==> config.mk <==
export PLATFORM = ihp-sg13g2
export DESIGN_NAME = bitserial_multi_adder_flat
export DESIGN_NICKNAME = d
export VERILOG_FILES = /design/src/rtl/bitserial_multi_adder_if.sv /design/src/rtl/bitserial_multi_adder.sv /design/src/flat_wrapper.sv
export SDC_FILE = /design/constraint.sdc
export NUM_CORES = 1
export LEC_CHECK = 0
export BUFFER_PORTS_ARGS = -buffer_cell sg13g2_buf_2
export CAP_MARGIN = 10
export CORE_MARGIN = 35
export CORE_UTILIZATION = 63
export CTS_BUF_LIST = sg13g2_buf_2 sg13g2_buf_4 sg13g2_buf_8
export DETAILED_ROUTE_END_ITERATION = 8
export HOLD_SLACK_MARGIN = 0.1
export PLACE_DENSITY = 0.81
export SLEW_MARGIN = 10
export SYNTH_ARGS = -nofsm -noshare
export SYNTH_HDL_FRONTEND = slang
export SYNTH_SLANG_ARGS = --single-unit
==> constraint.sdc <==
create_clock -name clk -period 4.45 [get_ports clk]
set_input_delay 0.89 -clock clk [delete_from_list [all_inputs] [get_ports clk]]
set_output_delay 0.89 -clock clk [all_outputs]
set_load 0.01 [all_outputs]
==> src/rtl/bitserial_multi_adder_if.sv <==
// Handshake bundle for the bit-serial multi-operand adder: beat input side and result word output side.
interface bitserial_multi_adder_if #(
    parameter int unsigned M     = 32,
    parameter int unsigned OUT_W = 8,
    parameter int unsigned CNT_W = 16
) ();
    logic             in_vld;
    logic             in_rdy;
    logic [M-1:0]     in_bits;
    logic [CNT_W-1:0] num_words_i;
    logic             signed_i;
    logic             out_vld;
    logic             out_rdy;
    logic [OUT_W-1:0] out_data;
    logic             out_first;
    logic             out_last;

    modport master (
        output in_vld, in_bits, num_words_i, signed_i, out_rdy,
        input  in_rdy, out_vld, out_data, out_first, out_last
    );

    modport slave (
        input  in_vld, in_bits, num_words_i, signed_i, out_rdy,
        output in_rdy, out_vld, out_data, out_first, out_last
    );
endinterface

==> src/rtl/bitserial_multi_adder.sv <==
// Sums M bit-serial operands (LSB first) via popcount plus running carry; results leave as
// OUT_W-bit words through a small registered FIFO, data words first, then the carry words.
module bitserial_multi_adder #(
    parameter int unsigned M          = 32,
    parameter int unsigned OUT_W      = 8,
    parameter int unsigned CNT_W      = 16,
    parameter int unsigned FIFO_DEPTH = 4
) (
    input  logic                    clk,
    input  logic                    rst_n,
    bitserial_multi_adder_if.slave  bus,
    output logic                    busy
);
    localparam int unsigned PW          = $clog2(M) + 1;
    localparam int unsigned CW          = $clog2(M) + 2;
    localparam int unsigned CARRY_WORDS = ($clog2(M) + 1 + OUT_W - 1) / OUT_W;
    localparam int unsigned CXW         = CARRY_WORDS * OUT_W;
    localparam int unsigned BW          = (OUT_W > 1) ? $clog2(OUT_W) : 1;
    localparam int unsigned FW          = $clog2(FIFO_DEPTH);
    localparam int unsigned FCW         = $clog2(CARRY_WORDS + 1);

    typedef enum logic [1:0] {StIdle, StAcc, StFlush} state_e;

    state_e           state_q, state_d;
    logic [CNT_W-1:0] nw_q, nw_d, word_q, word_d;
    logic             sgn_q, sgn_d;
    logic [BW-1:0]    bit_q, bit_d;
    logic [CW-1:0]    carry_q, carry_d;
    logic [OUT_W-1:0] asm_q, asm_d;
    logic [FCW-1:0]   fc_q, fc_d;

    logic [OUT_W-1:0] mem_data [FIFO_DEPTH];
    logic             mem_first [FIFO_DEPTH];
    logic             mem_last [FIFO_DEPTH];
    logic [FW-1:0]    wr_q, rd_q;
    logic [FW:0]      cnt_q;

    logic             fifo_full, fifo_empty, accept, pop;
    logic             push, push_first, push_last;
    logic [OUT_W-1:0] push_data;
    logic [PW-1:0]    popcnt;
    logic             idle, cur_sgn, last_bit, word_done;
    logic [CNT_W-1:0] cur_nw, cur_word;
    logic [BW-1:0]    cur_bit;
    logic [CW-1:0]    cur_carry;
    logic [OUT_W-1:0] cur_asm, asm_new;
    logic [CW:0]      carry_ext, pop_ext, t;
    logic             fill;
    logic [CXW+CW-1:0] carry_tmp;
    logic [CXW-1:0]   carry_wide;

    assign fifo_full  = (cnt_q == (FW+1)'(FIFO_DEPTH));
    assign fifo_empty = (cnt_q == '0);
    assign bus.in_rdy = rst_n & (state_q != StFlush) & ~fifo_full;
    assign accept     = bus.in_vld & bus.in_rdy;
    assign pop        = bus.out_vld & bus.out_rdy;
    assign busy       = (state_q != StIdle);

    assign bus.out_vld   = ~fifo_empty;
    assign bus.out_data  = fifo_empty ? '0 : mem_data[rd_q];
    assign bus.out_first = ~fifo_empty & mem_first[rd_q];
    assign bus.out_last  = ~fifo_empty & mem_last[rd_q];

    always_comb begin
        popcnt = '0;
        for (int i = 0; i < int'(M); i++) begin
            popcnt = popcnt + PW'(bus.in_bits[i]);
        end
    end

    // In IDLE the beat being accepted is bit 0 of a fresh result, so use reset-like context.
    always_comb begin
        idle      = (state_q == StIdle);
        cur_nw    = idle ? ((bus.num_words_i == '0) ? CNT_W'(1) : bus.num_words_i) : nw_q;
        cur_sgn   = idle ? bus.signed_i : sgn_q;
        cur_bit   = idle ? '0 : bit_q;
        cur_word  = idle ? '0 : word_q;
        cur_carry = idle ? '0 : carry_q;
        cur_asm   = idle ? '0 : asm_q;
        word_done = (cur_bit == BW'(OUT_W - 1));
        last_bit  = word_done && (cur_word == cur_nw - 1'b1);
        carry_ext = {cur_carry[CW-1], cur_carry};
        pop_ext   = (CW+1)'(popcnt);
        t         = (cur_sgn && last_bit) ? (carry_ext - pop_ext) : (carry_ext + pop_ext);
        asm_new   = cur_asm;
        asm_new[cur_bit] = t[0];
        fill       = sgn_q & carry_q[CW-1];
        carry_tmp  = {{CXW{fill}}, carry_q};
        carry_wide = carry_tmp[CXW-1:0];
    end

    always_comb begin
        state_d    = state_q;
        nw_d       = nw_q;
        sgn_d      = sgn_q;
        bit_d      = bit_q;
        word_d     = word_q;
        carry_d    = carry_q;
        asm_d      = asm_q;
        fc_d       = fc_q;
        push       = 1'b0;
        push_first = 1'b0;
        push_last  = 1'b0;
        push_data  = '0;
        unique case (state_q)
            StIdle, StAcc: begin
                if (accept) begin
                    nw_d    = cur_nw;
                    sgn_d   = cur_sgn;
                    carry_d = t[CW:1];
                    if (word_done) begin
                        push       = 1'b1;
                        push_data  = asm_new;
                        push_first = (cur_word == '0);
                        bit_d      = '0;
                        word_d     = cur_word + 1'b1;
                        asm_d      = '0;
                    end else begin
                        bit_d  = cur_bit + 1'b1;
                        word_d = cur_word;
                        asm_d  = asm_new;
                    end
                    if (last_bit) begin
                        state_d = StFlush;
                        fc_d    = '0;
                    end else begin
                        state_d = StAcc;
                    end
                end
            end
            StFlush: begin
                if (!fifo_full) begin
                    push = 1'b1;
                    for (int w = 0; w < int'(CARRY_WORDS); w++) begin
                        if (fc_q == FCW'(w)) push_data = carry_wide[w*OUT_W +: OUT_W];
                    end
                    push_last = (fc_q == FCW'(CARRY_WORDS - 1));
                    fc_d      = fc_q + 1'b1;
                    if (push_last) state_d = StIdle;
                end
            end
            default: state_d = StIdle;
        endcase
    end

    always_ff @(posedge clk) begin
        if (!rst_n) begin
            state_q <= StIdle;
            nw_q    <= '0;
            sgn_q   <= 1'b0;
            bit_q   <= '0;
            word_q  <= '0;
            carry_q <= '0;
            asm_q   <= '0;
            fc_q    <= '0;
            wr_q    <= '0;
            rd_q    <= '0;
            cnt_q   <= '0;
        end else begin
            state_q <= state_d;
            nw_q    <= nw_d;
            sgn_q   <= sgn_d;
            bit_q   <= bit_d;
            word_q  <= word_d;
            carry_q <= carry_d;
            asm_q   <= asm_d;
            fc_q    <= fc_d;
            if (push) wr_q <= wr_q + 1'b1;
            if (pop) rd_q <= rd_q + 1'b1;
            case ({push, pop})
                2'b10:   cnt_q <= cnt_q + 1'b1;
                2'b01:   cnt_q <= cnt_q - 1'b1;
                default: cnt_q <= cnt_q;
            endcase
        end
    end

    // Storage needs no reset: the occupancy count gates every output.
    always_ff @(posedge clk) begin
        if (rst_n && push) begin
            mem_data[wr_q]  <= push_data;
            mem_first[wr_q] <= push_first;
            mem_last[wr_q]  <= push_last;
        end
    end
endmodule

==> src/flat_wrapper.sv <==
// flat-port wrapper written by rule: the top's interface ports become plain ports
module bitserial_multi_adder_flat 
#(
    parameter int unsigned M          = 32,
    parameter int unsigned OUT_W      = 8,
    parameter int unsigned CNT_W      = 16,
    parameter int unsigned FIFO_DEPTH = 4
)
  (clk, rst_n, busy, bus_in_vld, bus_in_bits, bus_num_words_i, bus_signed_i, bus_out_rdy, bus_in_rdy, bus_out_vld, bus_out_data, bus_out_first, bus_out_last);
  bitserial_multi_adder_if #(.M(M), .OUT_W(OUT_W), .CNT_W(CNT_W)) bus_i ();
  input  logic clk;
  input  logic rst_n;
  output logic busy;
  input wire logic [$bits(bus_i.in_vld)-1:0] bus_in_vld;
  input wire logic [$bits(bus_i.in_bits)-1:0] bus_in_bits;
  input wire logic [$bits(bus_i.num_words_i)-1:0] bus_num_words_i;
  input wire logic [$bits(bus_i.signed_i)-1:0] bus_signed_i;
  input wire logic [$bits(bus_i.out_rdy)-1:0] bus_out_rdy;
  output wire logic [$bits(bus_i.in_rdy)-1:0] bus_in_rdy;
  output wire logic [$bits(bus_i.out_vld)-1:0] bus_out_vld;
  output wire logic [$bits(bus_i.out_data)-1:0] bus_out_data;
  output wire logic [$bits(bus_i.out_first)-1:0] bus_out_first;
  output wire logic [$bits(bus_i.out_last)-1:0] bus_out_last;
  assign bus_i.in_vld = bus_in_vld;
  assign bus_i.in_bits = bus_in_bits;
  assign bus_i.num_words_i = bus_num_words_i;
  assign bus_i.signed_i = bus_signed_i;
  assign bus_i.out_rdy = bus_out_rdy;
  assign bus_in_rdy = bus_i.in_rdy;
  assign bus_out_vld = bus_i.out_vld;
  assign bus_out_data = bus_i.out_data;
  assign bus_out_first = bus_i.out_first;
  assign bus_out_last = bus_i.out_last;
  bitserial_multi_adder #(.M(M), .OUT_W(OUT_W), .CNT_W(CNT_W), .FIFO_DEPTH(FIFO_DEPTH)) u_core (.clk(clk), .rst_n(rst_n), .bus(bus_i), .busy(busy));
endmodule
== After elaboration in Yosys (flattened, before gate mapping) ==
Memories as Yosys holds them, arrays and structs flattened. A register that Yosys moved wholly into a read port is not among the register bits.
Cells that the tools add are included.

* Reduce and logical (&&, ||, !) cells: 15
* Bitwise gates (word level): 10
* $add $sub $neg: 41
* Eq/ne operators: 12
* Mux-type cells: 47
* $lt $le $gt $ge: 2

{| class="wikitable"
|+ Operators by type and width
! operator !! count
|-
| $add 6x1->6 || 30
|-
| $mux 16 || 4
|-
| $mux 8 || 8
|-
| $logic_not 16->1 || 2
|-
| $mux 2 || 10
|-
| $add 16x1->16 const B || 1
|-
| $eq 16x16->1 || 1
|-
| $pmux 8 s2 || 1
|-
| $sub 16x1->16 const B || 1
|-
| $mux 1 || 15
|-
| $add 7x7->8 || 1
|-
| $bwmux 8 || 1
|-
| $sub 7x7->8 || 1
|-
| $and 1x1->1 || 7
|-
| $mux 7 || 1
|-
| $add 3x1->3 const B || 2
|-
| $eq 3x3->1 const B || 2
|-
| $mux 3 || 2
|-
| $ne 2x2->1 const B || 3
|-
| $pmux 3 s2 || 1
|-
| $reduce_bool 2->1 || 3
|-
| $add 2x1->2 const B || 2
|-
| $eq 2x1->1 const B || 2
|-
| $eq 2x2->1 const B || 2
|-
| other kinds (17) || 24
|}

* Bits in registers: 61
* Output and inout port bits: 13
* Memories kept: 3
* Memory bits (writable): 40

{| class="wikitable"
|+ Memories
! name !! words !! width !! read ports !! clocked after Yosys merged registers in !! write ports !! RTL line !! source
|-
| u_core.mem_data || 4 || 8 || 1 || 1 || 1 || bitserial_multi_adder.sv:32 || <nowiki>logic [OUT_W-1:0] mem_data [FIFO_DEPTH];</nowiki>
|-
| u_core.mem_first || 4 || 1 || 1 || 1 || 1 || bitserial_multi_adder.sv:33 || <nowiki>logic mem_first [FIFO_DEPTH];</nowiki>
|-
| u_core.mem_last || 4 || 1 || 1 || 1 || 1 || bitserial_multi_adder.sv:34 || <nowiki>logic mem_last [FIFO_DEPTH];</nowiki>
|}

== Depth between registers and ports, before layout ==
Gate-level depths: netlist (run 1).

* Word-level depth: 37
* Mapped depth: 24
* Depth with buffers taken out: 20

== Least setup slack after synthesis (run 1) ==
OpenSTA, ideal clock, no wires.

* Kind: input -> register
* Start: input port bus_in_bits[28]
* End: register u_core.carry_q[5]
* Data arrival time: 3.987 ns
* Cell stages on the path: 20
* Path slack: 0.325 ns
* Required time: 4.312 ns
* Buffers on the path: 1
* Path through: buf_8 -> xnor2_1 -> xnor2_1 -> xnor2_1 -> xor2_1 -> xnor2_1 -> mux2_2 -> mux2_1 -> nand4_1 -> xnor2_1 -> a21o_1 -> nor2_2 -> xnor2_1 -> mux2_1 -> or2_1 -> a221oi_1 -> a22oi_1 -> nor2_2 -> mux2_1 -> a221oi_1

* Longest elaborated chain between the ends: 6
* Elaborated cells between the ends (all ways): 7

{| class="wikitable"
|+ RTL lines
! what !! RTL line !! source
|-
| start, declared || flat_wrapper.sv:15 || <nowiki>input wire logic [$bits(bus_i.in_bits)-1:0] bus_in_bits;</nowiki>
|-
| $add 6x1->6 * (4 in series) || bitserial_multi_adder.sv:67 || <nowiki>popcnt = popcnt + PW'(bus.in_bits[i]);</nowiki>
|-
| $add 7x7->8 / $sub 7x7->8 (equally long branches) || bitserial_multi_adder.sv:84 || <nowiki>t = (cur_sgn && last_bit) ? (carry_ext - pop_ext) : (carry_ext + pop_ext);</nowiki>
|-
| $mux 8 * || bitserial_multi_adder.sv:84 ||
|-
| end signal, assigned || bitserial_multi_adder.sv:165 || <nowiki>carry_q <= carry_d;</nowiki>
|-
| end, declared || bitserial_multi_adder.sv:28 || <nowiki>logic [CW-1:0] carry_q, carry_d;</nowiki>
|}

Every way passes the cells marked *; elsewhere a longest branch is shown, timed or not.
A chain may end at the register's enable or synchronous reset.

== Final worst setup path (run 1) ==
* Start: input port bus_in_bits[24]
* End: register u_core.carry_q[5]

* Longest elaborated chain between the ends: 10
* Elaborated cells between the ends (all ways): 11

{| class="wikitable"
|+ RTL lines
! what !! RTL line
|-
| $add 6x1->6 * (8 in series) || bitserial_multi_adder.sv:67
|-
| $add 7x7->8 / $sub 7x7->8 (equally long branches) || bitserial_multi_adder.sv:84
|-
| $mux 8 * || bitserial_multi_adder.sv:84
|}

Marked as above.

==> run metrics, run 1 <==
outcome complete, but fails checks; failing checks fanout limit; DIE HEIGHT 222 um; clk root buf buf_8; routed vias 7502; Hold Vio Cnt, Final 0; crit path cell chain buf_2 -> xnor2_1 -> xnor2_1 -> xnor2_1 -> xor2_1 -> xnor2_1 -> mux2_1 -> a221oi_1 -> nand4_1 -> xnor2_1 -> a21o_1 -> nor2_2 -> xnor2_1 -> o21ai_1 -> xor2_1 -> a221oi_1 -> a22oi_1 -> nor2_2 -> mux2_1 -> a221oi_1; Vias/cell 6.07; Crit path largest cell delay 0.27 ns; vias in the first global route 7266; # IOs 66; H-Tree Depth 4; Clock Pin Slew Worst Setup and Hold Paths 0.03 ns; Buf/Inv on CP 1; Slew Limit Headroom 0.811; power per cell area 219 nW/um2; tap cells 0; flip-flop and latch count after synthesis 102; R2R Setup Slk 0.62 ns; Final Hold Slack 0.288 ns; DRT iter0 DRCs 354; Startpoint Class input pin; Resize count post-CTS 0; worst setup path class in -> reg; Yosys warning count 1; Initial Utilization 0.651; design area 16200 um2; P_leak 0.459 uW; CTS Buffer Depth 2; Core Region 22400 um2; Min-Delay Endpoint u_core.mem_data[0][3]; minimum clock period 4.20 ns; Power, Total 3530 uW; Max rail drop VDD 4.05 mV; fraction of layout cells with a size suffix above 1 0.0713; Post-synth top flop dfrbpq_1; worst r2r dst u_core.carry_q[5]; commonest non-fill, non-tap cell in the layout nor2_1; synthesized area per cell 13.7 um2; gr usage total 0.0735; fin. max-slew vios 0; Worst setup EP type register; WHS Path Cells 2; drt wl/cell 22.3 um; Synth Instances 1062; Req. time, crit path 4.55 ns; initial antenna violation count 0; period utilization 0.945; Final nets 1280; ANT cells 0; area post-placement 15600 um2; most used cell along the critical path xnor2_1; setup TNS 0 ns; Detailed Place HPWL 22.1 mm; Post-Syn Area 14600 um2; die area 49300 um2; cell type group with the largest total delay on the critical path XOR/XNOR gates; fin cells 1235; number of buffers created by CTS 17; max-fanout violation count 1; Metal2 Routed Length 14.8 mm; post-route ant nets 0; Yosys cell types 34; DR pass1 iterations 4; worst hold path class reg -> reg; clk_skew 0.00617 ns; # Max-Cap Violations 0; RR Startpoint u_core.state_q[0]; # DRC 0; R2R depth 21; Port Buffer Count 65; Max Fanout on Critical Path 8; Metal4 Wirelength 782 um; area grow syn2layout 11.0%; global-route wire length before repair 43.9 mm; commonest cells after routing, fill and taps aside 111 x nor2_1, 109 x nand2_1, 102 x dfrbpq_1, 102 x tiehi, 97 x a21oi_1; sequential-to-total area share from yosys stat 0.343; Inst Count DP 1201; largest net degree at the start of global routing 17; CP max-delay cell a221oi_1; CTS tree built; GR Overflow Total 0; # rows 39; Clock Latency Late Sink 0.24 ns; worst slew pin tran 0.473 ns; Arr. time, crit path 4.30 ns; hold_sp u_core.mem_data[0][3]; Die X 222 um; # clock sinks 102; final setup fails 0; GPL Wtd Cong 0.522; Max Clock Freq 238 MHz; Detailed Route WL 27.5 mm; Metal3 WL post-DR 11.9 mm
-- cells by family after synthesis --
| logic type | share of synthesized area |
|---|---|
| simple gates | 0.279 |
| other cells | 0.000499 |
| compound gates | 0.162 |
| buf+inv | 0.0580 |
| mux | 0.0674 |
| xor+xnor | 0.0898 |
| flops | 0.343 |
-- routing by layer --
layer / share of wire / up-vias / track usage
Metal5: 0.00022 / - / 0
Metal4: 0.028 / 2 / 0
Metal3: 0.43 / 169 / 0.118
Metal2: 0.54 / 3347 / 0.183
Metal1: - / 3984 / -
-- worst min-delay path, cell delays in order (launching register included) --
cell	delay (ns)
dfrbpq_1	0.18
nand2_1	0.04
o21ai_1	0.04
-- through the flow --
| step | util | setup WS [ns] |
|---|---|---|
| 2_1_floorplan | - | 0.325 |
| 4_1_cts | 0.720 | 0.184 |
| 3_3_place_gp | 0.699 | 0.139 |
| 3_5_place_dp | 0.699 | -0.0520 |
| 6_report | 0.722 | 0.245 |
| 5_1_grt | 0.722 | -0.00877 |
-- how the worst max path moves through the flow --
| stage | startpoint | end | slack [ns] | cells past startpoint |
|---|---|---|---|---|
| after floorplan | bus_in_bits[28] | u_core.carry_q[5] | 0.32 | 20 |
| after global placement | bus_in_bits[24] | u_core.carry_q[5] | 0.14 | 20 |
| after detailed placement | bus_in_bits[24] | u_core.carry_q[5] | -0.05 | 20 |
| after CTS | bus_in_bits[24] | u_core.carry_q[5] | 0.18 | 20 |
| after global routing | bus_in_bits[24] | u_core.carry_q[5] | -0.009 | 20 |
| final | bus_in_bits[24] | u_core.carry_q[5] | 0.25 | 20 |
-- synth_stat cells, types with 6 or more instances --
| cell type | count | share of area |
|---|---|---|
| nor2_1 | 111 | 0.055 |
| nand2_1 | 109 | 0.054 |
| dfrbpq_1 | 102 | 0.34 |
| a21oi_1 | 97 | 0.060 |
| o21ai_1 | 89 | 0.055 |
| buf_1 | 79 | 0.039 |
| xnor2_1 | 65 | 0.065 |
| nand3_1 | 47 | 0.029 |
| nor3_1 | 35 | 0.022 |
| a22oi_1 | 32 | 0.024 |
| mux2_1 | 32 | 0.040 |
| inv_1 | 31 | 0.012 |
| and2_1 | 30 | 0.019 |
| nor2b_1 | 26 | 0.016 |
| xor2_1 | 25 | 0.025 |
| nand2b_1 | 22 | 0.014 |
| nor4_1 | 19 | 0.014 |
| nand3b_1 | 15 | 0.013 |
| a21o_1 | 14 | 0.012 |
| and3_1 | 12 | 0.010 |
| or2_1 | 12 | 0.0075 |
| mux4_1 | 10 | 0.026 |
| nand4_1 | 10 | 0.0075 |
| a221oi_1 | 9 | 0.0090 |
| and4_1 | 8 | 0.0080 |
| buf_2 | 6 | 0.0037 |
| or3_1 | 6 | 0.0052 |
-- registers in the layout, indices dropped and copies added (netlist names), named ones only --
signal            count
u_core.asm_q          7
u_core.state_q        2
u_core.sgn_q          1
u_core.rd_q           2
u_core.mem_last       4
u_core.mem_first      4
u_core.fc_q           1
u_core.mem_data      32
u_core.wr_q           2
u_core.bit_q          3
u_core.nw_q          16
u_core.word_q        16
u_core.cnt_q          3
u_core.carry_q        7
-- timing repair --
item / in CTS / in global routing
setup buffers: 0 / 7
setup endpoints to repair: 0 / 3
hold buffers: 0 / 0
endpoints found under the hold margin: 0 / 0
-- area by class of cell --
| cell class | count | area [um2] |
|---|---|---|
| repair buffers | 132 | 1080 |
| clock buffers | 17 | 401 |
| fillers | 1096 | 6210 |
| inverters | 31 | 169 |
| tie cells | 102 | 740 |
| flip-flops and latches | 102 | 5000 |
| clock inverters | 10 | 54.4 |
| multi-input cells | 841 | 8710 |
-- report_power, final --
| part | total (uW) | internal [uW] | switching (uW) |
|---|---|---|---|
| clock network | 515 | 285 | 230 |
| registers | 1300 | 1280 | 19.6 |
| logic | 1720 | 780 | 937 |
| total | 3530 | 2340 | 1190 |
Power figures use the tool's default switching activity.
==> run 2, diff against run 1 <==
--- a/config.mk
+++ b/config.mk
@@ -5,11 +5,13 @@
 export SDC_FILE = /design/constraint.sdc
 export NUM_CORES = 1
 export LEC_CHECK = 0
+export ABC_AREA = 1
 export BUFFER_PORTS_ARGS = -buffer_cell sg13g2_buf_2
 export CAP_MARGIN = 10
 export CORE_MARGIN = 35
-export CORE_UTILIZATION = 63
+export CORE_UTILIZATION = 62
 export CTS_BUF_LIST = sg13g2_buf_2 sg13g2_buf_4 sg13g2_buf_8
+export CTS_CLUSTER_SIZE = 8
 export DETAILED_ROUTE_END_ITERATION = 8
 export HOLD_SLACK_MARGIN = 0.1
 export PLACE_DENSITY = 0.81
==> run metrics, run 2 <==
synth top area cells dfrbpq_1 39%, a21oi_1 10%, nand2_1 7.7%; Req. time, crit path 4.56 ns (about the same); vias in the first global route 6521 (-10%); area grow syn2layout 14.8%; Post-Syn Area 12700 um2 (-13%); fin. max-slew vios 0 (unchanged); Synth Instances 1001 (-5.7%); clk root buf buf_8; clk_skew 0.00414 ns (-0.00203 ns); number of buffers created by CTS 17 (unchanged); Max rail drop VDD 10.3 mV (+160%); setup repair after global routing missed its margin false; CTS Buffer Depth 2 (unchanged); Slew Limit Headroom 0.758 (-0.0532); minimum clock period 3.82 ns (-0.383 ns); Die X 213 um (-4.0%); power per cell area 223 nW/um2 (+2.1%); CP max-delay cell xnor2_1; DIE HEIGHT 213 um (-4.0%); Post-CTS Setup Repair Bufs 0 (unchanged); tap cells 0 (unchanged); R2R Setup Slk 0.94 ns (+0.32 ns); Max Fanout on Critical Path 4 (-4); # DRC 0 (unchanged); drt wl/cell 19.3 um (-13%); largest registers u_core.mem_data (32), u_core.nw_q (16), u_core.word_q (16); die area 45400 um2 (-7.8%); H-Tree Depth 4 (unchanged); Inst Count DP 1183 (-1.5%); outcome complete, but fails checks; Post-synth top flop dfrbpq_1; fraction of layout cells with a size suffix above 1 0.104 (+0.0329); DRT iter0 DRCs 286 (-19%); Largest register FFs 32 (unchanged); ANT cells 0 (unchanged); Arr. time, crit path 3.93 ns (-0.37 ns); CTS tree built; GR Overflow Total 0 (unchanged); # IOs 66 (unchanged); Port Buffer Count 65 (unchanged); Yosys warning count 1 (unchanged); Hold Vio Cnt, Final 0 (unchanged); Clock Pin Slew Worst Setup and Hold Paths 0.03 ns (about the same); GPL Wtd Cong 0.540 (+3.5%); cts hold-fix bufs 0 (unchanged); Final Util 0.729 (+0.00686); worst setup path class in -> reg; largest register by flop count u_core.mem_data; RR Startpoint u_core.state_q[1]; post-route ant nets 0 (unchanged); number of fill cells 1037 (-5.4%); Yosys cell types 33 (-2.9%); power share of the clock group 0.160 (+0.014); Synth area leader dfrbpq_1; Clock Latency Late Sink 0.23 ns (about the same); period utilization 0.859 (-0.0861); WHS Path Cells 1 (-1); Resize count post-CTS 0 (unchanged); gr usage total 0.0687 (-0.00485); Post-synth top cells 143 x a21oi_1, 135 x nand2_1, 128 x inv_1, 125 x nor2_1, 102 x dfrbpq_1; largest net degree at the start of global routing 17 (unchanged); P_leak 0.395 uW (-14%); Core Region 20000 um2 (-11%); # clock sinks 102 (unchanged); Final nets 1255 (-2.0%); Synth top area share 0.393 (+0.0498); most instantiated library cell after synthesis a21oi_1; commonest non-fill, non-tap cell in the layout a21oi_1; Net Sw Power 1080 uW (-9.0%); # rows 37 (-5.1%); Seq pwr share 0.423 (+0.055); commonest cells after routing, fill and taps aside 143 x a21oi_1, 138 x inv_1, 135 x nand2_1, 125 x nor2_1; Detailed Route WL 23.3 mm (-15%); Detailed Place HPWL 19.3 mm (-12%); global-route wire length before repair 37.9 mm (-14%); synthesized area per cell 12.7 um2 (-7.3%); Pint 2170 uW (-7.2%); # Max-Cap Violations 0 (unchanged); sequential-to-total area share from yosys stat 0.393 (+0.0498); final setup fails 0 (unchanged); fin cells 1210 (-2.0%); worst slew pin tran 0.606 ns (+0.133 ns); DR pass1 iterations 4 (unchanged); flip-flop and latch count after synthesis 102 (unchanged); setup TNS 0 ns (unchanged); Initial Utilization 0.635 (-0.0155); Startpoint Class input pin; initial antenna violation count 0 (unchanged); Sw Share 0.332 (-0.00438); hold_sp u_core.word_q[8]; Max Clock Freq 262 MHz (+10%); max-fanout violation count 1 (unchanged); Gate power share 0.416 (-0.070); Min-Delay Endpoint u_core.word_q[8]; Vias/cell 5.45 (-10%); worst hold path class reg -> reg; Crit path largest cell delay 0.21 ns (-0.06 ns); R2R depth 30 (+43%); worst r2r dst u_core.carry_q[5]; Worst setup EP type register; failing checks fanout limit; routed vias 6596 (-12%)
==> run 2: cell count changes in the layout (fill, tap and decap cells not counted), moves of 14 or more <==
cell      before  now
nand2_1      109  135
inv_1         41  138
o21ai_1       89   65
mux2_1        32    4
nand3b_1      15    1
and2_1        30    3
nor2_1       111  125
xnor2_1       65   40
a21oi_1       97  143
nand2_2        0   26
a22oi_1       32   12
==> run 2: final cells by class <==
type / count / area, um2 / share of cell area
Inverter: 129 / 704 / 0.0483
Clock inverter: 10 / 54.4 / 0.00373
Tie cell: 102 / 740 / 0.0507
Timing Repair Buffer: 118 / 974 / 0.0668
Sequential cell: 102 / 5000 / 0.343
Clock buffer: 17 / 401 / 0.0275
Multi-Input combinational cell: 732 / 6720 / 0.460
==> run 2: critical path: cells and delay by family <==
kind	cells	cell delay, ns
and+or+nand+nor	25	1.75
xor gates and xnor gates	6	0.94
AOI/OAI and AO/OA	2	0.24
buffers and inverters	3	0.13
==> run 2: power groups by stage <==
stage | Sequential, uW | Clock (uW) | Combinational (uW)
6_report | 1380 | 522 | 1360
3_5_place_dp | 1390 | 0 | 1350
4_1_cts | 1380 | 530 | 1360
2_1_floorplan | 1380 | 0 | 1100
3_3_place_gp | 1390 | 0 | 1320
5_1_grt | 1380 | 561 | 1520
==> run 2: worst max-delay path by stage <==
stage	slack, ns	from	to	depth (start not counted)
2_1_floorplan	0.78	bus_in_bits[1]	u_core.carry_q[5]	33
3_3_place_gp	0.46	bus_in_bits[1]	u_core.carry_q[5]	32
3_5_place_dp	0.41	bus_in_bits[1]	u_core.carry_q[5]	37
4_1_cts	0.63	bus_in_bits[1]	u_core.carry_q[5]	37
5_1_grt	0.18	bus_in_bits[1]	u_core.carry_q[5]	34
6_report	0.63	bus_in_bits[1]	u_core.carry_q[5]	36
==> run 2: kinds of logic after synthesis <==
logic type,count (synthesis),synth area share
DFF,102,0.393
and+or+nand+nor,442,0.289
AOI/OAI and AO/OA,229,0.169
other,1,0.000571
buffers and inverters,166,0.0779
xor gates and xnor gates,57,0.0651
muxes,4,0.00571
==> run 2: layer usage <==
layer,routed length (um),track usage,vias up
Metal3,10700,0.118,123
Metal4,525,0,2
Metal5,3,0,-
Metal1,-,-,3642
Metal2,12100,0.162,2829
==> run 2: through the flow <==
step | power [uW] | cell area, um2 | hold WS, ns | worst slack (ns)
after floorplan | 2480 | 13400 | 0.247 | 0.785
after global placement | 2710 | 14100 | 0.259 | 0.461
after detailed placement | 2740 | 14100 | 0.274 | 0.407
after CTS | 3270 | 14600 | 0.283 | 0.632
after global routing | 3470 | 14600 | 0.303 | 0.179
final | 3250 | 14600 | 0.282 | 0.628
==> run 3, diff against run 2 <==
--- a/config.mk
+++ b/config.mk
@@ -9,12 +9,12 @@
 export BUFFER_PORTS_ARGS = -buffer_cell sg13g2_buf_2
 export CAP_MARGIN = 10
 export CORE_MARGIN = 35
-export CORE_UTILIZATION = 62
+export CORE_UTILIZATION = 56
 export CTS_BUF_LIST = sg13g2_buf_2 sg13g2_buf_4 sg13g2_buf_8
 export CTS_CLUSTER_SIZE = 8
 export DETAILED_ROUTE_END_ITERATION = 8
 export HOLD_SLACK_MARGIN = 0.1
-export PLACE_DENSITY = 0.81
+export PLACE_DENSITY = 0.77
 export SLEW_MARGIN = 10
 export SYNTH_ARGS = -nofsm -noshare
 export SYNTH_HDL_FRONTEND = slang
==> constraint.sdc (replaced) <==
create_clock -name clk -period 3.5 [get_ports clk]
set_input_delay 0.7 -clock clk [delete_from_list [all_inputs] [get_ports clk]]
set_output_delay 0.7 -clock clk [all_outputs]
set_load 0.01 [all_outputs]
==> run metrics, run 3 (synthesized netlist as in run 2, its figures left out) <==
outcome complete, but fails checks; failing checks fanout limit, setup timing; # Max-Cap Violations 0 (unchanged); commonest cells after routing, fill and taps aside 145 x buf_1, 137 x a21oi_1, 136 x inv_1, 122 x nor2_1, 121 x nand2_1; # clock sinks 102 (unchanged); GR Util Metal4 0.000446 (+0.000446); # IOs 66 (unchanged); DR pass1 iterations 5 (+1); worst slew pin tran 0.597 ns (-0.00883 ns); CTS tree built; routed vias 6901 (+4.6%); largest registers u_core.mem_data (32), u_core.nw_q (16), u_core.word_q (16); Clock Pin Slew Worst Setup and Hold Paths 0.04 ns (about the same); max-fanout violation count 1 (unchanged); Arr. time, crit path 3.64 ns (-0.29 ns); Clock Latency Late Sink 0.24 ns (about the same); drt wl/cell 19.0 um (-1.0%); DIE HEIGHT 221 um (+3.5%); Crit path largest cell delay 0.20 ns (about the same); setup repair after global routing missed its margin true; DRT iter0 DRCs 279 (-2.4%); clk root buf buf_8; area grow syn2layout 22.6%; Max Clock Freq 284 MHz; fin. max-slew vios 0 (unchanged); fraction of layout cells with a size suffix above 1 0.122 (+0.0175); Largest register FFs 32 (unchanged); power per cell area 290 nW/um2 (+30%); Max rail drop VDD 11.5 mV (+11%); cts hold-fix bufs 0 (unchanged); ANT cells 0 (unchanged); Metal2 Usage GRT 0.164 (+0.00202); Detailed Route WL 24.9 mm (+6.9%); H-Tree Depth 4 (unchanged); Port Buffer Count 65 (unchanged); global-route wire length before repair 39.5 mm (+4.0%); Power, Total 4520 uW (+39%); Core Region 22100 um2 (+11%); Final Util 0.703 (-0.0257); GR Layer Usage Metal3 0.108 (-0.00982); clk_skew 0.0123 ns (+0.00819 ns); worst setup path class in -> reg; number of buffers created by CTS 17 (unchanged); GR peak layer Metal2; # rows 39 (+5.4%); Worst Setup Slack, final -0.0200 ns (-0.648 ns); vias in the first global route 6767 (+3.8%); largest register by flop count u_core.mem_data; Req. time, crit path 3.62 ns (-0.94 ns); initial antenna violation count 0 (unchanged); Detailed Place HPWL 19.7 mm (+1.8%); final setup fails 2 (+2); Die X 221 um (+3.5%); Startpoint Class input pin; Hold Vio Cnt, Final 0 (unchanged); # DRC 0 (unchanged); die area 48700 um2 (+7.1%); Max Fanout on Critical Path 4 (unchanged); CP max-delay cell xor2_1; GR Overflow Total 0 (unchanged); most used cell along the critical path nand2_2; period utilization 1.01; commonest non-fill, non-tap cell in the layout buf_1; GPL Wtd Cong 0.530 (-1.8%); Slew Limit Headroom 0.762 (+0.00352); post-route ant nets 0 (unchanged); largest net degree at the start of global routing 17 (unchanged); P_leak 0.476 uW (+21%); gr usage total 0.0665 (-0.00219); worst hold path class reg -> reg; tap cells 0 (unchanged); Final nets 1352 (+7.7%); CTS Buffer Depth 2 (unchanged); Vias/cell 5.28 (-3.1%); Worst setup EP type register; area post-placement 14800 um2 (+4.6%); minimum clock period 3.52 ns; Initial Utilization 0.574 (-0.0615); design area 15600 um2 (+6.8%)
-- run 3: area by class of cell --
cell class	instances	area, um2
fill	1165	6570
clock inverter	10	54.4
tie	102	740
multi-input combinational	732	6840
timing repair buffer	215	1840
sequential	102	5000
inverter	129	715
clock buffer	17	401
-- run 3: what timing repair did --
action,CTS,global route
resized for setup,1,36
setup buffers,5,8
pin swaps,5,39
endpoints found under the setup margin,3,38
-- run 3: where the power goes --
group | internal, uW | switching, uW
clock | 363 | 293
sequential | 1710 | 44.1
combinational | 909 | 1200
total | 2980 | 1530
-- run 3: path summary, 6_finish.rpt --
path	from	cells after the start	endpoint	slack [ns]
max	bus_in_bits[1]	32	u_core.carry_q[5]	-0.02
min	u_core.word_q[8]	1	u_core.word_q[8]	0.28
max reg2reg	u_core.state_q[0]	32	u_core.carry_q[5]	0.21
min reg2reg	u_core.word_q[8]	1	u_core.word_q[8]	0.28
-- run 3: metal layers --
layer,vias to the layer above,wire length [um],share of wire
Metal5,-,0,0
Metal4,0,879,0.035
Metal3,142,10700,0.43
Metal2,2936,13300,0.53
Metal1,3823,-,-
-- run 3: per-stage QoR --
step / setup TNS (ns) / setup WS [ns] / instances / hold slack, ns
final: -0.0358 / -0.0200 / 1307 / 0.275
after global routing: -1.15 / -0.307 / 1307 / 0.291
after CTS: 0 / 0.00283 / 1300 / 0.276
after detailed placement: -1.05 / -0.265 / 1268 / 0.267
after global placement: -0.552 / -0.165 / 1268 / 0.259
after floorplan: 0 / 0.0246 / 1102 / 0.247
-- run 3: critical path, delay by kind of cell --
family	cells	cell delay, ns
compound gates	3	0.22
buf+inv	6	0.47
simple gates	15	1.08
xor+xnor	8	1.19
